**config.mk**
```make
export PLATFORM = ihp-sg13g2
export DESIGN_NAME = bfp_block_norm_flat
export DESIGN_NICKNAME = d
export VERILOG_FILES = /design/src/rtl/bfp_block_norm_if.sv /design/src/rtl/bfp_block_norm.sv /design/src/flat_wrapper.sv
export SDC_FILE = /design/constraint.sdc
export NUM_CORES = 1
export LEC_CHECK = 0
export BUFFER_PORTS_ARGS = -buffer_cell sg13g2_buf_2
export CAP_MARGIN = 40
export CORE_MARGIN = 20
export CORE_UTILIZATION = 50
export CTS_CLUSTER_DIAMETER = 40
export DETAILED_ROUTE_END_ITERATION = 16
export PLACE_DENSITY = 0.74
export SETUP_SLACK_MARGIN = 0.4
export SYNTH_ARGS = -nofsm -noshare
export SYNTH_HDL_FRONTEND = slang
export SYNTH_SLANG_ARGS = --single-unit
```
**constraint.sdc**
```tcl
create_clock -name clk -period 6.6 [get_ports clk]
set_input_delay 1.32 -clock clk [delete_from_list [all_inputs] [get_ports clk]]
set_output_delay 1.32 -clock clk [all_outputs]
set_load 0.005 [all_outputs]
```
**src/rtl/bfp_block_norm_if.sv**
```systemverilog
// Stream bus for the block floating-point normaliser: sample input side and
// normalised sample output side with the block exponent.
interface bfp_block_norm_if #(
  parameter int WIDTH     = 23,
  parameter int BLOCK_LEN = 16
);
  localparam int IDX_W = $clog2(WIDTH);

  logic             in_valid;
  logic             in_ready;
  logic [WIDTH-1:0] in_data;
  logic             out_valid;
  logic             out_ready;
  logic [WIDTH-1:0] out_data;
  logic [IDX_W-1:0] out_shift;
  logic             out_last;

  // Producer/consumer side (testbench or surrounding logic)
  modport master (
    output in_valid, in_data, out_ready,
    input  in_ready, out_valid, out_data, out_shift, out_last
  );

  // Normaliser side
  modport slave (
    input  in_valid, in_data, out_ready,
    output in_ready, out_valid, out_data, out_shift, out_last
  );
endinterface

```
**src/rtl/bfp_block_norm.sv**
```systemverilog
// Block floating-point normaliser: buffers BLOCK_LEN samples, finds the largest
// magnitude index, then replays the block left-shifted by a common exponent.
module bfp_block_norm #(
  parameter int WIDTH     = 23,
  parameter int BLOCK_LEN = 16
) (
  input logic            clk,
  input logic            reset,
  bfp_block_norm_if.slave bus
);
  localparam int IDX_W = $clog2(WIDTH);
  localparam int CNT_W = $clog2(BLOCK_LEN);
  localparam logic [CNT_W-1:0] LAST   = CNT_W'(BLOCK_LEN - 1);
  localparam logic [IDX_W-1:0] MAX_SH = IDX_W'(WIDTH - 2);

  typedef enum logic {FILL, DRAIN} state_t;

  state_t           state_q, state_d;
  logic [CNT_W-1:0] wr_cnt_q, wr_cnt_d, rd_cnt_q, rd_cnt_d;
  logic [IDX_W-1:0] m_q, m_d, shift_q, shift_d;
  logic             rdy_en_q;
  logic [WIDTH-1:0] buf_q [BLOCK_LEN];

  logic             in_fire;
  logic [IDX_W-1:0] in_idx, m_new;
  logic             in_ready, out_valid, out_last;
  logic [WIDTH-1:0] out_data;
  logic [IDX_W-1:0] out_shift;

  // Magnitude index: folding negative values onto their one's complement makes
  // "highest 0" of a negative sample the same search as "highest 1".
  function automatic logic [IDX_W-1:0] idx_f(input logic [WIDTH-1:0] x);
    logic [WIDTH-1:0] y;
    idx_f = '0;
    y = x ^ {WIDTH{x[WIDTH-1]}};
    for (int i = 0; i < WIDTH - 1; i++)
      if (y[i]) idx_f = IDX_W'(i);
  endfunction

  assign in_idx = idx_f(bus.in_data);
  assign m_new  = (in_idx > m_q) ? in_idx : m_q;

  // Next-state and output decode; outputs default to zero outside DRAIN
  always_comb begin
    state_d   = state_q;
    wr_cnt_d  = wr_cnt_q;
    rd_cnt_d  = rd_cnt_q;
    m_d       = m_q;
    shift_d   = shift_q;
    in_ready  = 1'b0;
    in_fire   = 1'b0;
    out_valid = 1'b0;
    out_last  = 1'b0;
    out_shift = '0;
    out_data  = '0;
    case (state_q)
      FILL: begin
        // rdy_en_q keeps in_ready low through reset and until the first edge after
        in_ready = rdy_en_q;
        in_fire  = bus.in_valid && rdy_en_q;
        if (in_fire) begin
          if (wr_cnt_q == LAST) begin
            wr_cnt_d = '0;
            m_d      = '0;
            shift_d  = MAX_SH - m_new;
            state_d  = DRAIN;
          end else begin
            wr_cnt_d = wr_cnt_q + CNT_W'(1);
            m_d      = m_new;
          end
        end
      end
      DRAIN: begin
        out_valid = 1'b1;
        out_shift = shift_q;
        out_last  = (rd_cnt_q == LAST);
        // Shift never overflows: shift was chosen from the block's largest index
        out_data  = buf_q[rd_cnt_q] << shift_q;
        if (bus.out_ready) begin
          if (out_last) begin
            rd_cnt_d = '0;
            state_d  = FILL;
          end else begin
            rd_cnt_d = rd_cnt_q + CNT_W'(1);
          end
        end
      end
      default: state_d = FILL;
    endcase
  end

  assign bus.in_ready  = in_ready;
  assign bus.out_valid = out_valid;
  assign bus.out_last  = out_last;
  assign bus.out_shift = out_shift;
  assign bus.out_data  = out_data;

  // Control state registers
  always_ff @(posedge clk or posedge reset) begin
    if (reset) begin
      state_q  <= FILL;
      wr_cnt_q <= '0;
      rd_cnt_q <= '0;
      m_q      <= '0;
      shift_q  <= '0;
      rdy_en_q <= 1'b0;
    end else begin
      state_q  <= state_d;
      wr_cnt_q <= wr_cnt_d;
      rd_cnt_q <= rd_cnt_d;
      m_q      <= m_d;
      shift_q  <= shift_d;
      rdy_en_q <= 1'b1;
    end
  end

  // Sample buffer; contents are don't-care until written, so no reset
  always_ff @(posedge clk) begin
    if (in_fire) buf_q[wr_cnt_q] <= bus.in_data;
  end
endmodule

```
**src/flat_wrapper.sv**
```systemverilog
// flat-port wrapper written by rule: the top's interface ports become plain ports
module bfp_block_norm_flat 
#(
  parameter int WIDTH     = 23,
  parameter int BLOCK_LEN = 16
)
  (clk, reset, bus_in_valid, bus_in_data, bus_out_ready, bus_in_ready, bus_out_valid, bus_out_data, bus_out_shift, bus_out_last);
  bfp_block_norm_if #(.WIDTH(WIDTH), .BLOCK_LEN(BLOCK_LEN)) bus_i ();
  input logic clk;
  input logic reset;
  input wire logic [$bits(bus_i.in_valid)-1:0] bus_in_valid;
  input wire logic [$bits(bus_i.in_data)-1:0] bus_in_data;
  input wire logic [$bits(bus_i.out_ready)-1:0] bus_out_ready;
  output wire logic [$bits(bus_i.in_ready)-1:0] bus_in_ready;
  output wire logic [$bits(bus_i.out_valid)-1:0] bus_out_valid;
  output wire logic [$bits(bus_i.out_data)-1:0] bus_out_data;
  output wire logic [$bits(bus_i.out_shift)-1:0] bus_out_shift;
  output wire logic [$bits(bus_i.out_last)-1:0] bus_out_last;
  assign bus_i.in_valid = bus_in_valid;
  assign bus_i.in_data = bus_in_data;
  assign bus_i.out_ready = bus_out_ready;
  assign bus_in_ready = bus_i.in_ready;
  assign bus_out_valid = bus_i.out_valid;
  assign bus_out_data = bus_i.out_data;
  assign bus_out_shift = bus_i.out_shift;
  assign bus_out_last = bus_i.out_last;
  bfp_block_norm #(.WIDTH(WIDTH), .BLOCK_LEN(BLOCK_LEN)) u_core (.clk(clk), .reset(reset), .bus(bus_i));
endmodule
```
==> results.md, run 1 <==
- Worst Reg2Reg Path Length in Cells: 6
- Reg2Reg Setup Slack: 3970 ps
- Die Height: 310.5 µm
- Crit path arrival time: 3130 ps
- Reg2reg start: u_core.state_q
- Share of cells above drive strength 1: 10.33%
- Worst slew pin tran: 1494 ps
- Antenna diodes: 0
- Hold EP: u_core.buf_q[6][14]
- Synth top area share: 51.96%
- TritonCTS buffer count: 94
- Post-DRT Antenna Nets: 0
- Relative slew slack: 40.43%
- Top-count cell post-synth: mux2_1
- Root buf cell: buf_8
- CTS H-tree depth: 4
- # clock sinks: 388
- Startpoint types: flop
- Routed wire length: 70290 µm
- Final min period: 4448 ps
- Yosys warnings: 1
- Wire length on Metal3: 31420 µm
- Lkg Pwr: 2044 nW
- Top cells by area, synth: dfrbpq_1 52%, mux2_1 21%, mux4_1 11%
- DR vias/cell: 6.239
- Sequential area share after synthesis: 51.96%
- RD Place Congestion: 0.4972
- HP Start: u_core.buf_q[6][14]
- Worst path slowest cell: buf_1
- Fin crit share: 67.39%
- Clock buffer depth: 3
- Post-CTS Setup Inserts: 0
- Gr usage total: 9.416%
- Total congestion overflow: 0
- Total power: 9.664 mW
- Setup TNS: 0 ps
- Slew Viols, Final: 0
- Synth Instances: 1514
- Number of endpoints failing setup at the final stage: 0
- P per Cell Area: 217.2 mW/mm²
- Synth unique cells: 42
- Status: finished, violations left
- DIE AREA: 0.09640 mm²
- Tapcell Cnt: 0
- RSZ-0062 raised after global routing: false
- Initial antenna violation count: 0
- Mapped Avg Cell Area: 24.16 µm²
- Syn-to-layout area delta: 21.63%
- HPWL after DPL: 51660 µm
- Die width: 310.5 µm
- Post-synthesis cell area: 0.03658 mm²
- Largest net degree at the start of global routing: 17
- Peak supply drop: 2.674 mV
- CP Max Fanout: 8
- Kind of critical path: flop to output port
- Cts repair resizes: 0
- Hold-fix buffers, CTS: 0
- Max-fanout violation count: 1
- Vias in the first global route: 14010
- Routed Metal4 length: 1034 µm
- F_max: 224.8 MHz
- Violated checks: max-fanout violations
- CP cell instances: buf_1, buf_1, buf_1, mux4_1, mux4_1, mux2_1, nor2_1, a21oi_1, a22oi_1, nor3_1, a21oi_1, a21oi_1, buf_2
- Post-synth top area cell: dfrbpq_1
- Nets@finish: 2052
- Clock skew: 7.712 ps
- Row count: 70
- Total of max-cap violations: 0
- Initial Util: 51.16%
- RR Endpoint: u_core.buf_q[0][9]
- Final Hold Viols: 0
- Core area: 0.07151 mm²
- First-pass DRT Iterations: 4
- Routed wire per std cell: 33.78 µm
- First-pass GRT wire length: 105900 µm
- Crit end category: output port
- Vias: 12980
- Post-synthesis register bit count: 388
- Worst-path clk slew: 20 ps
- Skew-Pair Late Insertion Delay: 410 ps
- Metal2 wire length: 37830 µm
- CTS tree: built
- Hold slack: 313.5 ps
- 1st-iter DRT viols: 685
- Tightest Hold Check Type: flop to flop
- Critical path's largest stage delay: 400 ps
- Drt drc: 0
- Ys flop type: dfrbpq_1
- Hold path depth: 1
- Port Buffer Count: 57
- Commonest cells post-synth: 431 x mux2_1, 388 x dfrbpq_1, 109 x mux4_1
- Critical path data required time: 5280 ps
- # IOs: 58
[per-layer routing]
layer / GRT usage [%] / up-vias / share of wire, %
Metal1: - / 6605 / -
Metal2: 23.10 / 6196 / 54
Metal3: 15.29 / 183 / 45
Metal4: 0.03953 / 0 / 1.5
Metal5: 0 / - / 0
[worst max-delay path, delay by kind of cell, from the launching register on]
| family | cells | cell delay [ps] |
|---|---|---|
| AND/OR/NAND/NOR | 2 | 130 |
| multiplexers | 3 | 810 |
| AO/OA/AOI/OAI | 4 | 390 |
| buffers and inverters | 4 | 1100 |
| flip-flops | 1 | 280 |
[power breakdown]
group	switching, mW	internal [mW]
Combinational	0.813	1.27
Sequential	0.219	3.92
Clock	0.959	2.48
[cell usage in the layout (no fill, tap or decap), types with 14 or more instances in the layout]
cell and n:
and2_1 21, nand3_1 15, dfrbpq_1 388, mux2_1 431
a22oi_1 15, buf_16 107, inv_1 33, buf_1 184
o21ai_1 36, buf_2 57, mux4_1 109, nand2b_1 14
a21oi_1 46, tiehi 369, nor2_1 70, inv_4 15
nand2_1 41
[how the worst max path moves through the flow]
stage,slack (ps),depth (start not counted),end,start
2_1_floorplan,3580,11,bus_out_data[20],u_core.rd_cnt_q[0]
3_3_place_gp,2650,13,bus_out_data[21],u_core.rd_cnt_q[0]
3_5_place_dp,2600,13,bus_out_data[21],u_core.rd_cnt_q[0]
4_1_cts,2140,13,bus_out_data[21],u_core.rd_cnt_q[0]
5_1_grt,1920,13,bus_out_data[21],u_core.rd_cnt_q[0]
6_report,2150,13,bus_out_data[21],u_core.rd_cnt_q[0]
[stage by stage]
| stage | utilization, % | instance area (µm²) | setup slack [ps] | cells |
|---|---|---|---|---|
| finish | 62.22 | 44490 | 2152 | 2081 |
| global route | 62.22 | 44490 | 1921 | 2081 |
| CTS | 62.22 | 44490 | 2135 | 2081 |
| detailed placement | 54.72 | 39130 | 2602 | 1929 |
| global placement | 54.72 | 39130 | 2651 | 1929 |
| floorplan | - | 39250 | 3580 | 1882 |
[layout make-up]
class | instances | area, µm²
Fill cell | 3201 | 27010
Sequential cell | 388 | 19010
Multi-Input combinational cell | 908 | 15470
Clock buffer | 116 | 5066
Tie cell | 369 | 2678
Timing Repair Buffer | 241 | 1853
Clock inverter | 36 | 295.7
Inverter | 23 | 127.0
[registers in the layout, indices dropped and copies added (netlist names)]
signal and cells:
u_core.buf_q 368, u_core.m_q 5, u_core.shift_q 5, u_core.rd_cnt_q 4, u_core.wr_cnt_q 4, u_core.rdy_en_q 1
u_core.state_q 1
[kinds of logic after synthesis]
group | count (synthesis) | share of synthesized area [%]
multiplexers | 543 | 32.90
AO/OA/AOI/OAI | 113 | 3.074
flip-flops | 388 | 51.96
buffers and inverters | 217 | 5.739
other | 1 | 0.01984
XOR/XNOR | 10 | 0.3968
AND/OR/NAND/NOR | 242 | 5.912
No activity file was read; power rests on OpenSTA's default activity.
==> run 2, diff against run 1 <==
Clock period 6.6 ns to 4.1 ns, I/O delays scaled along.
==> results.md, run 2 (synthesis gave the netlist of run 1 again) <==
- Status: finished, violations left (unchanged)
- Violated checks: max-fanout violations (unchanged)
- Crit end category: output port (unchanged)
- Initial antenna violation count: 1 (was 0)
- Most frequent cells in the layout: 431 x mux2_1, 388 x dfrbpq_1, 369 x tiehi, 175 x buf_1, 109 x mux4_1 (was 431 x mux2_1, 388 x dfrbpq_1, 369 x tiehi, 184 x buf_1, 109 x mux4_1)
- Worst slew pin tran: 987.7 ps (was 1494 ps)
- First-pass GRT wire length: 106300 µm (was 105900 µm)
- Worst-path clk slew: 20 ps (about the same)
- Max reg flops: 368 (unchanged)
- Routed wire length: 70940 µm (was 70290 µm)
- Share of cells above drive strength 1: 10.81% (was 10.33%)
- RSZ-0062 raised after global routing: false (unchanged)
- Hold-fix buffers, CTS: 0 (unchanged)
- Skew-Pair Late Insertion Delay: 410 ps (about the same)
- Port Buffer Count: 57 (unchanged)
- 1st-iter DRT viols: 626 (was 685)
- DIE AREA: 0.09640 mm² (unchanged)
- Total of max-cap violations: 0 (unchanged)
- Gr usage total: 9.503% (was 9.416%)
- Nets@finish: 2057 (was 2052)
- Slew Viols, Final: 0 (unchanged)
- Worst path slowest cell: dfrbpq_1 (was buf_1)
- Vias in the first global route: 13850 (was 14010)
- Die Height: 310.5 µm (unchanged)
- Tightest Hold Check Type: flop to flop (unchanged)
- CP bufs+invs: 4 (unchanged)
- Cts repair resizes: 0 (unchanged)
- DR vias/cell: 6.242 (was 6.239)
- First-pass DRT Iterations: 5 (was 4)
- CP Max Fanout: 8 (unchanged)
- Initial Util: 51.16% (unchanged)
- Number of endpoints failing setup at the final stage: 0 (unchanged)
- Post-DRT Antenna Nets: 0 (unchanged)
- TritonCTS buffer count: 91 (was 94)
- Fin crit share: 83.94%
- Most common cell after layout, fill and taps aside: mux2_1 (unchanged)
- Vias: 12990 (was 12980)
- Total congestion overflow: 0 (unchanged)
- Clock Power Share: 34.3% (was 35.6%)
- Tapcell Cnt: 0 (unchanged)
- Relative slew slack: 60.61% (was 40.43%)
- Setup TNS: 0 ps (unchanged)
- P per Cell Area: 345.4 mW/mm² (was 217.2 mW/mm²)
- Worst path top cell family by delay: multiplexers (was buffers and inverters)
- Drt drc: 0 (unchanged)
- Largest net degree at the start of global routing: 17 (unchanged)
- CTS H-tree depth: 4 (unchanged)
- HPWL after DPL: 52670 µm (was 51660 µm)
- Startpoint types: flop (unchanged)
- Row count: 70 (unchanged)
- RD Place Congestion: 0.5021 (was 0.4972)
- Reg with most FFs: u_core.buf_q (unchanged)
- Antenna diodes: 0 (unchanged)
- Net Sw Frac: 20.69% (was 20.60%)
- Kind of critical path: flop to output port (unchanged)
- Biggest regs: u_core.buf_q x368, u_core.m_q x5, u_core.shift_q x5 (unchanged)
- Total power: 15.29 mW (was 9.664 mW)
- Die width: 310.5 µm (unchanged)
- F_max: 290.6 MHz
- CTS tree: built (unchanged)
- Clock buffer depth: 3 (unchanged)
- # clock sinks: 388 (unchanged)
- Syn-to-layout area delta: 21.02% (was 21.63%)
- Seq pwr share: 43.6% (was 42.8%)
- Critical path's largest stage delay: 370 ps (was 400 ps)
- Internal power: 12.13 mW (was 7.671 mW)
- Sw Pwr: 3.164 mW (was 1.991 mW)
- Core area: 0.07151 mm² (unchanged)
- CP cell instances: buf_2, buf_1, mux4_1, mux2_1, mux4_1, mux2_1, and2_1, a21oi_1, nand2_1, a22oi_1, inv_1, buf_2 (was buf_1, buf_1, buf_1, mux4_1, mux4_1, mux2_1, nor2_1, a21oi_1, a22oi_1, nor3_1, a21oi_1, a21oi_1, buf_2)
- # IOs: 58 (unchanged)
- Routed wire per std cell: 34.09 µm (was 33.78 µm)
- Peak supply drop: 4.245 mV (was 2.674 mV)
- Critical path data required time: 3280 ps (was 5280 ps)
- Crit path arrival time: 2620 ps (was 3130 ps)
- Lkg Pwr: 2057 nW (was 2044 nW)
- Root buf cell: buf_8 (unchanged)
- Post-CTS Setup Inserts: 0 (unchanged)
- Final min period: 3441 ps
- Final Hold Viols: 0 (unchanged)
- Clock skew: 7.421 ps (was 7.712 ps)
- Logic pwr share: 22.1% (was 21.6%)
- Max-fanout violation count: 1 (unchanged)
-- run 2: cell count changes in the layout (fill, tap and decap cells not counted), sizes merged --
| cell | delta |
|---|---|
| buf | +2 |
| inv | -2 |
-- run 2: final timing paths --
path	start	to	slack [ps]	cells past startpoint
max	u_core.rd_cnt_q[2]	bus_out_data[22]	660	12
min	u_core.buf_q[0][5]	u_core.buf_q[0][5]	310	1
max reg2reg	u_core.state_q	u_core.buf_q[3][14]	1810	6
min reg2reg	u_core.buf_q[0][5]	u_core.buf_q[0][5]	310	1
max in group asynchronous	reset	u_core.rd_cnt_q[0]	2960	3
min in group asynchronous	reset	u_core.rd_cnt_q[1]	780	2
-- run 2: layer usage --
metal	up-vias	track usage [%]	routed length, µm
Metal5	-	0	19
Metal4	4	0.2284	1770
Metal2	6128	22.99	37440
Metal3	240	15.53	31710
Metal1	6617	-	-
-- run 2: metrics by stage --
stage	util [%]	setup WS, ps	instance area [µm²]	hold WS [ps]	instances
2_1_floorplan	-	1580	39250	296.8	1882
3_3_place_gp	54.86	1063	39230	307.9	1937
3_5_place_dp	54.86	961.7	39230	309.0	1937
4_1_cts	61.91	613.9	44270	316.6	2081
5_1_grt	61.91	420.5	44270	322.4	2081
6_report	61.91	658.5	44270	313.4	2081
-- run 2: power groups by stage --
| stage | logic [mW] | registers [mW] | clock network (mW) |
|---|---|---|---|
| 2_1_floorplan | 2.83 | 6.51 | 0 |
| 3_3_place_gp | 3.31 | 6.68 | 0 |
| 3_5_place_dp | 3.35 | 6.71 | 0 |
| 4_1_cts | 3.37 | 6.67 | 5.25 |
| 5_1_grt | 3.58 | 6.73 | 5.40 |
| 6_report | 3.38 | 6.67 | 5.24 |
-- run 2: final cells by class --
cell class	instances	area (µm²)
Clock inverter	34	264.9
Fill cell	3226	27240
Clock buffer	110	4772
Timing Repair Buffer	249	1952
Multi-Input combinational cell	908	15470
Tie cell	369	2678
Inverter	23	127.0
Sequential cell	388	19010
